$ cat src/rtl/szg_dac_spi_master_if.sv
// Command handshake and DAC pin bundle for the SYZYGY DAC Pod SPI engine.
// Handshake: spi_done is a ready level. A command is accepted on any clk edge where
// spi_done=1 and spi_send=1. spi_done then drops for the whole frame, and
// spi_send is ignored while it is low.
interface szg_dac_spi_master_if;
    logic [5:0] spi_reg;
    logic [7:0] spi_data_in;
    logic       spi_send;
    logic       spi_rw;
    logic       spi_done;
    logic [7:0] spi_data_out;
    logic       dac_cs_n;
    logic       dac_sclk;
    logic       dac_sdio_o;
    logic       dac_sdio_oe;
    logic       dac_sdio_i;

    modport master (
        output spi_reg, spi_data_in, spi_send, spi_rw,
        input  spi_done, spi_data_out
    );

    modport slave (
        input  spi_reg, spi_data_in, spi_send, spi_rw, dac_sdio_i,
        output spi_done, spi_data_out, dac_cs_n, dac_sclk, dac_sdio_o, dac_sdio_oe
    );

    modport pins (
        input  dac_cs_n, dac_sclk, dac_sdio_o, dac_sdio_oe,
        output dac_sdio_i
    );
endinterface

$ cat src/rtl/szg_dac_spi_master.sv
// 16-bit 3-wire SPI engine for the AD911x DAC Pod: {rw,0,reg[5:0],data[7:0]}, MSB first.
// Define SZG_DAC_SPI_READBACK_EN to release SDIO and capture the data byte on read frames.
module szg_dac_spi_master #(
    parameter int unsigned CLK_DIV = 4
) (
    input  logic                 clk,
    input  logic                 reset,
    szg_dac_spi_master_if.slave  bus,
    output logic [2:0]           dbg_state
);

    typedef enum logic [2:0] {
        S_IDLE     = 3'd0,
        S_SETUP    = 3'd1,
        S_BIT_HIGH = 3'd2,
        S_BIT_LOW  = 3'd3,
        S_HOLD     = 3'd4,
        S_GAP      = 3'd5
    } state_t;

    localparam logic [15:0] DIV_LAST = 16'(CLK_DIV - 1);

    state_t      state_q, state_d;
    logic [15:0] div_q, div_d;
    logic [4:0]  bit_q, bit_d;
    logic [15:0] shreg_q, shreg_d;
    logic        done_q, done_d;
    logic [7:0]  data_out_q, data_out_d;
    logic        cs_n_q, cs_n_d;
    logic        sclk_q, sclk_d;
    logic        oe_q, oe_d;
    logic        phase_end;
    logic        rw_eff;

`ifdef SZG_DAC_SPI_READBACK_EN
    logic        rw_q, rw_d;
    logic [7:0]  rd_q, rd_d;
    assign rw_eff = bus.spi_rw;
`else
    logic        unused_pins;
    assign rw_eff      = 1'b0;
    assign unused_pins = bus.dac_sdio_i ^ bus.spi_rw;
`endif

    always_comb begin
        state_d    = state_q;
        div_d      = div_q;
        bit_d      = bit_q;
        shreg_d    = shreg_q;
        done_d     = done_q;
        data_out_d = data_out_q;
        oe_d       = oe_q;
`ifdef SZG_DAC_SPI_READBACK_EN
        rw_d       = rw_q;
        rd_d       = rd_q;
`endif
        phase_end  = (div_q == DIV_LAST);

        if (state_q == S_IDLE) begin
            if (bus.spi_send) begin
                shreg_d = {rw_eff, 1'b0, bus.spi_reg, bus.spi_data_in};
                state_d = S_SETUP;
                div_d   = '0;
                bit_d   = '0;
                done_d  = 1'b0;
`ifdef SZG_DAC_SPI_READBACK_EN
                rw_d    = bus.spi_rw;
`endif
            end
        end else if (!phase_end) begin
            div_d = div_q + 16'd1;
        end else begin
            div_d = '0;
            case (state_q)
                S_SETUP: state_d = S_BIT_HIGH;
                S_BIT_HIGH: begin
                    // bit_q counts completed high phases; the 16th ends the serial data.
                    bit_d = bit_q + 5'd1;
                    if (bit_q == 5'd15) begin
                        state_d = S_HOLD;
                    end else begin
                        state_d = S_BIT_LOW;
                        shreg_d = {shreg_q[14:0], 1'b0};
`ifdef SZG_DAC_SPI_READBACK_EN
                        if (rw_q && bit_q == 5'd7) oe_d = 1'b0;
`endif
                    end
                end
                S_BIT_LOW: begin
                    state_d = S_BIT_HIGH;
`ifdef SZG_DAC_SPI_READBACK_EN
                    // Rising edges into high phases 9..16 carry data bits 7..0.
                    if (bit_q >= 5'd8) rd_d = {rd_q[6:0], bus.dac_sdio_i};
`endif
                end
                S_HOLD: begin
                    state_d = S_GAP;
                    oe_d    = 1'b1;
                end
                S_GAP: begin
                    state_d = S_IDLE;
                    done_d  = 1'b1;
`ifdef SZG_DAC_SPI_READBACK_EN
                    if (rw_q) data_out_d = rd_q;
`endif
                end
                default: state_d = S_IDLE;
            endcase
        end

        // Pin levels follow the next state so they are registered alongside it.
        cs_n_d = (state_d == S_IDLE) || (state_d == S_GAP);
        sclk_d = (state_d == S_BIT_HIGH);
    end

    always_ff @(posedge clk) begin
        if (reset) begin
            state_q    <= S_IDLE;
            div_q      <= '0;
            bit_q      <= '0;
            shreg_q    <= '0;
            done_q     <= 1'b1;
            data_out_q <= '0;
            cs_n_q     <= 1'b1;
            sclk_q     <= 1'b0;
            oe_q       <= 1'b1;
`ifdef SZG_DAC_SPI_READBACK_EN
            rw_q       <= 1'b0;
            rd_q       <= '0;
`endif
        end else begin
            state_q    <= state_d;
            div_q      <= div_d;
            bit_q      <= bit_d;
            shreg_q    <= shreg_d;
            done_q     <= done_d;
            data_out_q <= data_out_d;
            cs_n_q     <= cs_n_d;
            sclk_q     <= sclk_d;
            oe_q       <= oe_d;
`ifdef SZG_DAC_SPI_READBACK_EN
            rw_q       <= rw_d;
            rd_q       <= rd_d;
`endif
        end
    end

    assign bus.spi_done     = done_q;
    assign bus.spi_data_out = data_out_q;
    assign bus.dac_cs_n     = cs_n_q;
    assign bus.dac_sclk     = sclk_q;
    assign bus.dac_sdio_o   = shreg_q[15];
    assign bus.dac_sdio_oe  = oe_q;
    assign dbg_state        = state_q;

endmodule

$ cat src/flat_wrapper.sv
// flat-port wrapper written by rule: the top's interface ports become plain ports
module szg_dac_spi_master_flat 
#(
    parameter int unsigned CLK_DIV = 4
)
  (clk, reset, dbg_state, bus_spi_reg, bus_spi_data_in, bus_spi_send, bus_spi_rw, bus_dac_sdio_i, bus_spi_done, bus_spi_data_out, bus_dac_cs_n, bus_dac_sclk, bus_dac_sdio_o, bus_dac_sdio_oe);
  szg_dac_spi_master_if bus_i ();
  input  logic clk;
  input  logic reset;
  output logic [2:0] dbg_state;
  input wire logic [$bits(bus_i.spi_reg)-1:0] bus_spi_reg;
  input wire logic [$bits(bus_i.spi_data_in)-1:0] bus_spi_data_in;
  input wire logic [$bits(bus_i.spi_send)-1:0] bus_spi_send;
  input wire logic [$bits(bus_i.spi_rw)-1:0] bus_spi_rw;
  input wire logic [$bits(bus_i.dac_sdio_i)-1:0] bus_dac_sdio_i;
  output wire logic [$bits(bus_i.spi_done)-1:0] bus_spi_done;
  output wire logic [$bits(bus_i.spi_data_out)-1:0] bus_spi_data_out;
  output wire logic [$bits(bus_i.dac_cs_n)-1:0] bus_dac_cs_n;
  output wire logic [$bits(bus_i.dac_sclk)-1:0] bus_dac_sclk;
  output wire logic [$bits(bus_i.dac_sdio_o)-1:0] bus_dac_sdio_o;
  output wire logic [$bits(bus_i.dac_sdio_oe)-1:0] bus_dac_sdio_oe;
  assign bus_i.spi_reg = bus_spi_reg;
  assign bus_i.spi_data_in = bus_spi_data_in;
  assign bus_i.spi_send = bus_spi_send;
  assign bus_i.spi_rw = bus_spi_rw;
  assign bus_i.dac_sdio_i = bus_dac_sdio_i;
  assign bus_spi_done = bus_i.spi_done;
  assign bus_spi_data_out = bus_i.spi_data_out;
  assign bus_dac_cs_n = bus_i.dac_cs_n;
  assign bus_dac_sclk = bus_i.dac_sclk;
  assign bus_dac_sdio_o = bus_i.dac_sdio_o;
  assign bus_dac_sdio_oe = bus_i.dac_sdio_oe;
  szg_dac_spi_master #(.CLK_DIV(CLK_DIV)) u_core (.clk(clk), .reset(reset), .bus(bus_i), .dbg_state(dbg_state));
endmodule
$ cat config.mk
export PLATFORM = asap7
export DESIGN_NAME = szg_dac_spi_master_flat
export DESIGN_NICKNAME = d
export VERILOG_FILES = /design/src/rtl/szg_dac_spi_master_if.sv /design/src/rtl/szg_dac_spi_master.sv /design/src/flat_wrapper.sv
export SDC_FILE = /design/constraint.sdc
export NUM_CORES = 1
export LEC_CHECK = 0
export ABC_AREA = 1
export BUFFER_PORTS_ARGS = -buffer_cell BUFx2_ASAP7_75t_R
export CAP_MARGIN = 20
export CORE_MARGIN = 2.5
export CORE_UTILIZATION = 50
export CORNER = TC
export CTS_CLUSTER_SIZE = 24
export DETAILED_ROUTE_END_ITERATION = 16
export GPL_TIMING_DRIVEN = 1
export PLACE_DENSITY = 0.71
export SYNTH_ARGS = -nofsm -noshare
export SYNTH_HDL_FRONTEND = slang
export SYNTH_SLANG_ARGS = --single-unit
$ cat constraint.sdc
# times in ps, capacitances in fF
create_clock -name clk -period 370 [get_ports clk]
set_clock_uncertainty 15 [all_clocks]
set_input_delay 74 -clock clk [delete_from_list [all_inputs] [get_ports clk]]
set_output_delay 74 -clock clk [all_outputs]
set_load 0.5 [all_outputs]
==> results.toml, run 1 <==
[run_status]
outcome = "finished, final reports clean"

[worst_setup_path]
end_kind = "flip-flop"
cp_max_fo = 31
worstSetupPathType = "reg2reg"
crit_required_ps = 394
startpoint_type = "flip-flop"
crit_arrival_ps = 366
reg2reg_depth = 7

[finish]
drive_above_1_share = 0.193
num-fill-cells = 458
area_growth_syn_to_layout_pct = 6.63
layout_commonest_cell = "NOR2x1"
final_cell_mix = "NOR2x1, DFFHQNx1, AO21x1"
fin_nets = 366
n_antenna_cell = 0

[power_and_ir_drop]
p_int_uw = 195
swShare = 0.303
ir_drop_v = 0.00184
power.switching_uw = 84.8
fin_total_pwr_uw = 280
seqPwrFrac = 0.528
p_per_area_nw_per_um2 = 6480
clockPowerShare = 0.277
leakage_nw = 36.1
p_comb_frac = 0.195

[timing]
worstMarginPinSlew_ps = 121
drv_slew = 0
fmax_ghz = 2.93
tns_ps = 0
finalSetupViolations = 0
rsz0062_at_grt = "false"
period_share = 0.923
min_period_ps = 342
timing_hold_violations_final = 0
slew-limit-headroom = 0.622

[floorplanning]
die_area_um2 = 196
num_rows = 32
dieHeight_um = 14.0
fp.dieW_um = 14.0
core_um2 = 77.0
start_util = 0.525
pin_count = 35

[synth]
synth_area_um2 = 40.4
synth_area_leaders = "DFFHQNx1, NOR2x1, AOI21x1, AO21x1, NAND2x1"
synth_top_area_frac = 0.310
syn_inst = 331
syn_area_per_cell_um2 = 0.122
synth-seq-cells = 43
yosys.area.top_type = "DFFHQNx1"
synth_cell_types = 32
yosys_warnings = 1
seq_area_frac_synth = 0.310

[placed_design]
gp_congestion = 0.532
portBuffers = 23
dpl.hpwl_um = 496

[grt]
grt_max_degree = 32
grt_pass1_wl_um = 1090
grt_pass1_vias = 2435
grt_util_all_layers = 0.0414
global_route.overflow_total = 0

[clock_network]
cts_buffers = 5
clk_pin_slew_ps = 43
cts-root-buf = "BUFx2"
clock_path_buffers = 2
post-cts-setup-buffer-count = 0
hold_buffers = 0
htreeDepth = 2
clock-sinks = 43
clock_latency_ps = 56
cts_resized = 0
cts_tree = "done"

[routing]
drc = 0
wl_per_cell_um = 1.58
postRouteAntennaNets = 0
firstDrtPassIters = 2
wl_um = 652
drt_iter0_markers = 56
viasPerCell = 6.17
route.vias.total = 2543

[min_path]
hold_class = "in2reg"
whs_path_depth = 3

[flow_run]
timing.max_cap.violations = 0
==> sequential cells by signal (all words and copies together) (netlist names) <==
register / count
u_core.div_q: 16
u_core.shreg_q: 16
u_core.bit_q: 5
u_core.dbg_state: 3
u_core.bus.dac_cs_n: 1
u_core.bus.dac_sclk: 1
u_core.bus.spi_done: 1
==> power by group through the flow <==
| stage | registers, mW | logic, mW | clock network (mW) |
|---|---|---|---|
| after floorplan | 0.154 | 0.0524 | 0 |
| after global placement | 0.154 | 0.0543 | 0 |
| after detailed placement | 0.154 | 0.0547 | 0 |
| after CTS | 0.148 | 0.0549 | 0.0785 |
| after global routing | 0.148 | 0.0578 | 0.0825 |
| final | 0.148 | 0.0545 | 0.0774 |
==> logic make-up (layout without fill, tap and decap cells) <==
| kind of cell | count (synthesis) | in the layout | synth area share |
|---|---|---|---|
| flip-flops | 43 | 43 | 0.310 |
| AND/OR/NAND/NOR | 135 | 135 | 0.347 |
| buffers and inverters | 58 | 68 | 0.0973 |
| XOR/XNOR | 2 | 2 | 0.00793 |
| AO/OA/AOI/OAI | 91 | 91 | 0.235 |
| other | 2 | 9 | 0.00216 |
==> worst paths after layout <==
path	from	slack, ps	end
worst max-delay path	u_core.dbg_state[2]	28	u_core.shreg_q[3]
worst max register to register	u_core.dbg_state[2]	28	u_core.shreg_q[3]
worst min register to register	u_core.shreg_q[15]	51	u_core.shreg_q[15]
worst min-delay path	bus_spi_send	29	u_core.div_q[3]
==> area by class of cell <==
class | count | area (um^2) | share of cell area
clock buffers | 7 | 0.685 | 0.0159
repair buffers | 29 | 2.32 | 0.0538
inverters | 31 | 1.37 | 0.0318
clock inverters | 1 | 0.0729 | 0.00169
multi-input cells | 228 | 23.9 | 0.554
well taps | 64 | 1.87 | 0.0433
flip-flops and latches | 43 | 12.5 | 0.291
tie cells | 9 | 0.394 | 0.00913
==> synthesized netlist by cell type, drive strengths merged <==
| library cell | count |
|---|---|
| AND2 | 12 |
| AND3 | 12 |
| AND4 | 1 |
| AO21 | 38 |
| AO22 | 1 |
| AOI21 | 32 |
| AOI22 | 1 |
| BUF | 27 |
| DFFHQN | 43 |
| INV | 31 |
| NAND2 | 38 |
| NAND3 | 19 |
| NOR2 | 46 |
| NOR3 | 3 |
| OA21 | 6 |
| OA211 | 2 |
| OAI21 | 9 |
| OAI22 | 2 |
| OR3 | 3 |
| OR4 | 1 |
| TIEHI | 1 |
| TIELO | 1 |
| XNOR2 | 1 |
| XOR2 | 1 |
==> per-stage QoR <==
| stage | instance area (um^2) | hold slack [ps] | util | std cells | setup slack (ps) |
|---|---|---|---|---|---|
| 6_report | 43.1 | 28.6 | 0.560 | 412 | 28.4 |
| 5_1_grt | 43.1 | 25.3 | 0.560 | 412 | 18.6 |
| 4_1_cts | 43.1 | 26.9 | 0.560 | 412 | 34.1 |
| 3_5_place_dp | 42.4 | 52.0 | 0.550 | 404 | 45.1 |
| 3_3_place_gp | 42.4 | 50.7 | 0.550 | 404 | 46.9 |
| 2_1_floorplan | 40.8 | 48.9 | - | 338 | 87.1 |
==> critical path: stages, from the launching register on <==
cell and delay, ps:
DFFHQNx1 81, AND2x4 36, NAND2x2 25, NOR2x1 30, AOI21x1 45, BUFx6f 47, NAND3x1 18, AOI21x1 14
==> layer usage <==
| metal | share of wire | vias to the layer above | wire [um] | GRT usage |
|---|---|---|---|---|
| M7 | 0 | - | 0 | 0 |
| M6 | 0 | 0 | 0 | 0 |
| M5 | 0.061 | 0 | 40 | 0.0185 |
| M4 | 0.048 | 27 | 31 | 0.0137 |
| M3 | 0.47 | 65 | 308 | 0.0772 |
| M2 | 0.42 | 1358 | 271 | 0.0930 |
| M1 | - | 1093 | - | - |
(Power assumes the default switching activity.)
==> run 2, diff against run 1 <==
--- a/config.mk
+++ b/config.mk
@@ -7,14 +7,13 @@
 export LEC_CHECK = 0
 export ABC_AREA = 1
 export BUFFER_PORTS_ARGS = -buffer_cell BUFx2_ASAP7_75t_R
-export CAP_MARGIN = 20
 export CORE_MARGIN = 2.5
-export CORE_UTILIZATION = 50
+export CORE_UTILIZATION = 59
 export CORNER = TC
 export CTS_CLUSTER_SIZE = 24
 export DETAILED_ROUTE_END_ITERATION = 16
-export GPL_TIMING_DRIVEN = 1
-export PLACE_DENSITY = 0.71
+export GPL_TIMING_DRIVEN = 0
+export PLACE_DENSITY = 0.82
 export SYNTH_ARGS = -nofsm -noshare
 export SYNTH_HDL_FRONTEND = slang
 export SYNTH_SLANG_ARGS = --single-unit
==> results.toml, run 2 (synthesized netlist as in run 1, its figures left out) <==
[run_status]
outcome = "finished, final reports clean"

[worst_setup_path]
crit_required_ps = 395
critical_path.top_delay_family = "simple AND/OR/NAND/NOR gates"
reg2reg_depth = 8
crit_arrival_ps = 336
cp_max_fo = 10
cp_num_buf_inv = 1
startpoint_type = "flip-flop"
worstSetupPathType = "reg2reg"
slowest_delay_ps = 81
path_common_cell = "AOI21x1"
crit_slowest_cell = "DFFHQNx1"
crit_chain = "AND2x4 -> NAND2x2 -> NOR2x1 -> AOI21x1 -> BUFx6f -> AND2x2 -> NAND2x1 -> AOI21x1"
crit_cells = 8
end_kind = "flip-flop"

[placed_design]
portBuffers = 22
dpl.hpwl_um = 553
placed_area_um2 = 44.0
pre_cts_ws_ps = 68.1
gp_congestion = 0.546

[floorplanning]
die_area_um2 = 176
fp.dieW_um = 13.3
core_um2 = 64.3
dieHeight_um = 13.3
pin_count = 35
num_rows = 29
start_util = 0.629

[power_and_ir_drop]
seqPwrFrac = 0.483
leakage_nw = 39.8
ir_drop_v = 0.00223
swShare = 0.285
p_comb_frac = 0.203
p_int_uw = 219
power.switching_uw = 87.2
clockPowerShare = 0.314
p_per_area_nw_per_um2 = 6790

[clock_network]
cts_resized = 0
cts_buffers = 5
htreeDepth = 2
post-cts-setup-buffer-count = 0
clock_path_buffers = 2
clk_pin_slew_ps = 39
cts-root-buf = "BUFx2"
clock-sinks = 43
hold_buffers = 0
cts_tree = "done"
clock_latency_ps = 56

[finish]
reg_top3 = "u_core.div_q (16), u_core.shreg_q (16), u_core.bit_q (5)"
fin_nets = 386
num-fill-cells = 361
design_area_um2 = 45.1
layout_commonest_cell = "BUFx2"
final_cell_mix = "BUFx2, NOR2x1, DFFHQNx1"
drive_above_1_share = 0.236
post-route-util = 0.701
n_antenna_cell = 0
area_growth_syn_to_layout_pct = 11.5

[timing]
min_period_ps = 311
rsz0062_at_grt = "false"
worstMarginPinSlew_ps = 78.6
slew-limit-headroom = 0.754
drv_slew = 0
fmax_ghz = 3.22
finalSetupViolations = 0
layout_setup_ws_ps = 59.0
period_share = 0.840
tns_ps = 0
timing_hold_violations_final = 0
whs_ps = 28.6

[min_path]
whs_path_depth = 3
hold_class = "in2reg"

[routing]
wl_um = 703
wl_per_cell_um = 1.65
drt_iter0_markers = 38
viasPerCell = 6.41
postRouteAntennaNets = 0
firstDrtPassIters = 3
drc = 0
route.vias.total = 2729

[grt]
grtUsagem3 = 0.0957
grt_util_m2 = 0.111
grt-busiest-layer = "M2"
global_route.overflow_total = 0
grt_pass1_wl_um = 1180
m4_usage = 0.0131
grt_pass1_vias = 2546
grt_max_degree = 14
grt_util_all_layers = 0.0487

[flow_run]
timing.max_cap.violations = 0
## run 2: path summary, 6_finish.rpt
check / from / end / slack, ps
max: u_core.dbg_state[2] / u_core.bit_q[1] / 59
max reg2reg: u_core.dbg_state[2] / u_core.bit_q[1] / 59
min: bus_spi_send / u_core.div_q[3] / 29
min reg2reg: u_core.bus.spi_done / u_core.bus.spi_done / 49
## run 2: power groups by stage
stage	Clock (mW)	Combinational (mW)	Sequential [mW]
final	0.0962	0.0622	0.148
after floorplan	0	0.0524	0.154
after global placement	0	0.0615	0.154
after global routing	0.101	0.0651	0.148
after CTS	0.0969	0.0620	0.148
after detailed placement	0	0.0619	0.154
## run 2: metal layers
metal  vias up  share of wire  routed length, um
M1        1132              -                  -
M2        1479           0.41                289
M3          91           0.49                345
M4          27          0.057                 40
M5           0          0.038                 27
M6           0              0                  0
M7           -              0                  0
## run 2: cell type report
type | count | area (um^2) | area share
multi-input cells | 228 | 23.9 | 0.530
inverters | 31 | 1.37 | 0.0304
plain buffers | 27 | 2.57 | 0.0569
repair buffers | 22 | 1.60 | 0.0356
tie cells | 9 | 0.394 | 0.00873
flip-flops and latches | 43 | 12.5 | 0.278
well taps | 58 | 1.69 | 0.0375
clock buffers | 8 | 1.04 | 0.0230
## run 2: stage by stage
stage,cells,power [mW]
final,426,0.306
after floorplan,338,0.206
after detailed placement,418,0.216
after CTS,426,0.307
after global routing,426,0.314
after global placement,418,0.216
## run 2: worst min-delay path: stages
cell and delay (ps):
BUFx2 19, OAI21x1 10, AND4x1 15
==> run 3, diff against run 2 <==
==> constraint.sdc (replaced) <==
# times in ps, capacitances in fF
create_clock -name clk -period 300 [get_ports clk]
set_clock_uncertainty 15 [all_clocks]
set_input_delay 60 -clock clk [delete_from_list [all_inputs] [get_ports clk]]
set_output_delay 60 -clock clk [all_outputs]
set_load 0.5 [all_outputs]
==> results.toml, run 3 (synthesized netlist as in run 1, its figures left out) <==
[run_status]
outcome = "finished, final reports clean"

[finish]
reg_top3 = "u_core.div_q (16), u_core.shreg_q (16), u_core.bit_q (5)"
final_cell_mix = "BUFx2, NOR2x1, DFFHQNx1"
post-route-util = 0.733
area_growth_syn_to_layout_pct = 16.5
fin_nets = 405
final_cells = 445
drive_above_1_share = 0.295
n_antenna_cell = 0
layout_commonest_cell = "BUFx2"
design_area_um2 = 47.1

[grt]
grt_pass1_vias = 2567
grt_max_degree = 14
grt_pass1_wl_um = 1190
global_route.overflow_total = 0
grt_util_all_layers = 0.0494

[floorplanning]
pin_count = 35
num_rows = 29
fp.dieW_um = 13.3
core_um2 = 64.3
dieHeight_um = 13.3
die_area_um2 = 176
start_util = 0.629

[routing]
firstDrtPassIters = 2
drt_iter0_markers = 19
viasPerCell = 6.31
wl_um = 729
drc = 0
wl_per_cell_um = 1.64
postRouteAntennaNets = 0
route.vias.total = 2808

[worst_setup_path]
reg2reg_slack_ps = 9
crit_arrival_ps = 316
cp_max_fo = 10
crit_required_ps = 325
worstSetupPathType = "reg2reg"
startpoint_type = "flip-flop"
end_kind = "flip-flop"

[clock_network]
cts-root-buf = "BUFx2"
clk_pin_slew_ps = 39
cts_tree = "done"
clock_latency_ps = 56
clock-sinks = 43
cts_buffers = 5
clock_path_buffers = 2
htreeDepth = 2
hold_buffers = 0

[flow_run]
timing.max_cap.violations = 0

[timing]
slew-limit-headroom = 0.790
period_share = 0.971
fmax_ghz = 3.43
min_period_ps = 291
worstMarginPinSlew_ps = 67.1
finalSetupViolations = 0
whs_ps = 17.2
drv_slew = 0
timing_hold_violations_final = 0

[power_and_ir_drop]
leakage_nw = 44.2
ir_drop_v = 0.00278
p_per_area_nw_per_um2 = 8070

[placed_design]
placed_area_um2 = 44.0
dpl.hpwl_um = 553
portBuffers = 22
gp_congestion = 0.546
place_inst = 418

[min_path]
hold_class = "in2reg"
-- run 3: cell count changes in the layout (fill, tap and decap cells not counted), sizes merged --
cell and change:
BUF +19
-- run 3: report_power, final --
part	switching [mW]	total, mW	internal (mW)
sequential	0.00417	0.182	0.178
clock	0.0563	0.118	0.0620
combinational	0.0479	0.0804	0.0325
-- run 3: metal layers --
layer	global-route usage	vias to the layer above	routed length (um)
M7	0	-	0
M5	0.0160	0	27
M1	-	1170	-
M6	0	0	0
M4	0.0131	25	50
M2	0.113	1506	295
M3	0.0966	107	356
-- run 3: layout make-up --
| class | instances | area (um^2) |
|---|---|---|
| Multi-Input combinational cell | 228 | 24.1 |
| Tie cell | 9 | 0.394 |
| Fill cell | 352 | 17.1 |
| Tap cell | 58 | 1.69 |
| Timing Repair Buffer | 41 | 3.32 |
| Buffer | 27 | 2.60 |
| Sequential cell | 43 | 12.6 |
| Clock buffer | 8 | 1.04 |
| Inverter | 31 | 1.37 |
-- run 3: repair_timing --
| item | CTS | global route |
|---|---|---|
| resized for setup | 3 | 6 |
| pin swaps | 2 | 2 |
| setup buffers | 5 | 14 |
| setup endpoints to repair | 16 | 24 |
-- run 3: through the flow --
stage / power [mW] / TNS, ps / worst slack (ps)
floorplan: 0.254 / 0 / 17.1
global placement: 0.266 / -3.43 / -1.23
detailed placement: 0.267 / -10.4 / -1.85
CTS: 0.379 / -3.55 / -1.55
global route: 0.391 / -0.118 / -0.118
finish: 0.380 / 0 / 8.71
-- run 3: final timing paths --
path,start,to,depth (start not counted)
worst max-delay path,u_core.dbg_state[1],u_core.shreg_q[2],7
worst min-delay path,reset,u_core.dbg_state[0],2
worst max register to register,u_core.dbg_state[1],u_core.shreg_q[2],7
worst min register to register,u_core.bus.spi_done,u_core.bus.spi_done,3
-- run 3: critical path, stage by stage (launching register included) --
cell,delay (ps)
DFFHQNx2,83
INVx2,18
AND3x1,44
NAND2x1,19
NAND2x1,24
BUFx3,38
NAND3x1,17
AOI21x1,13
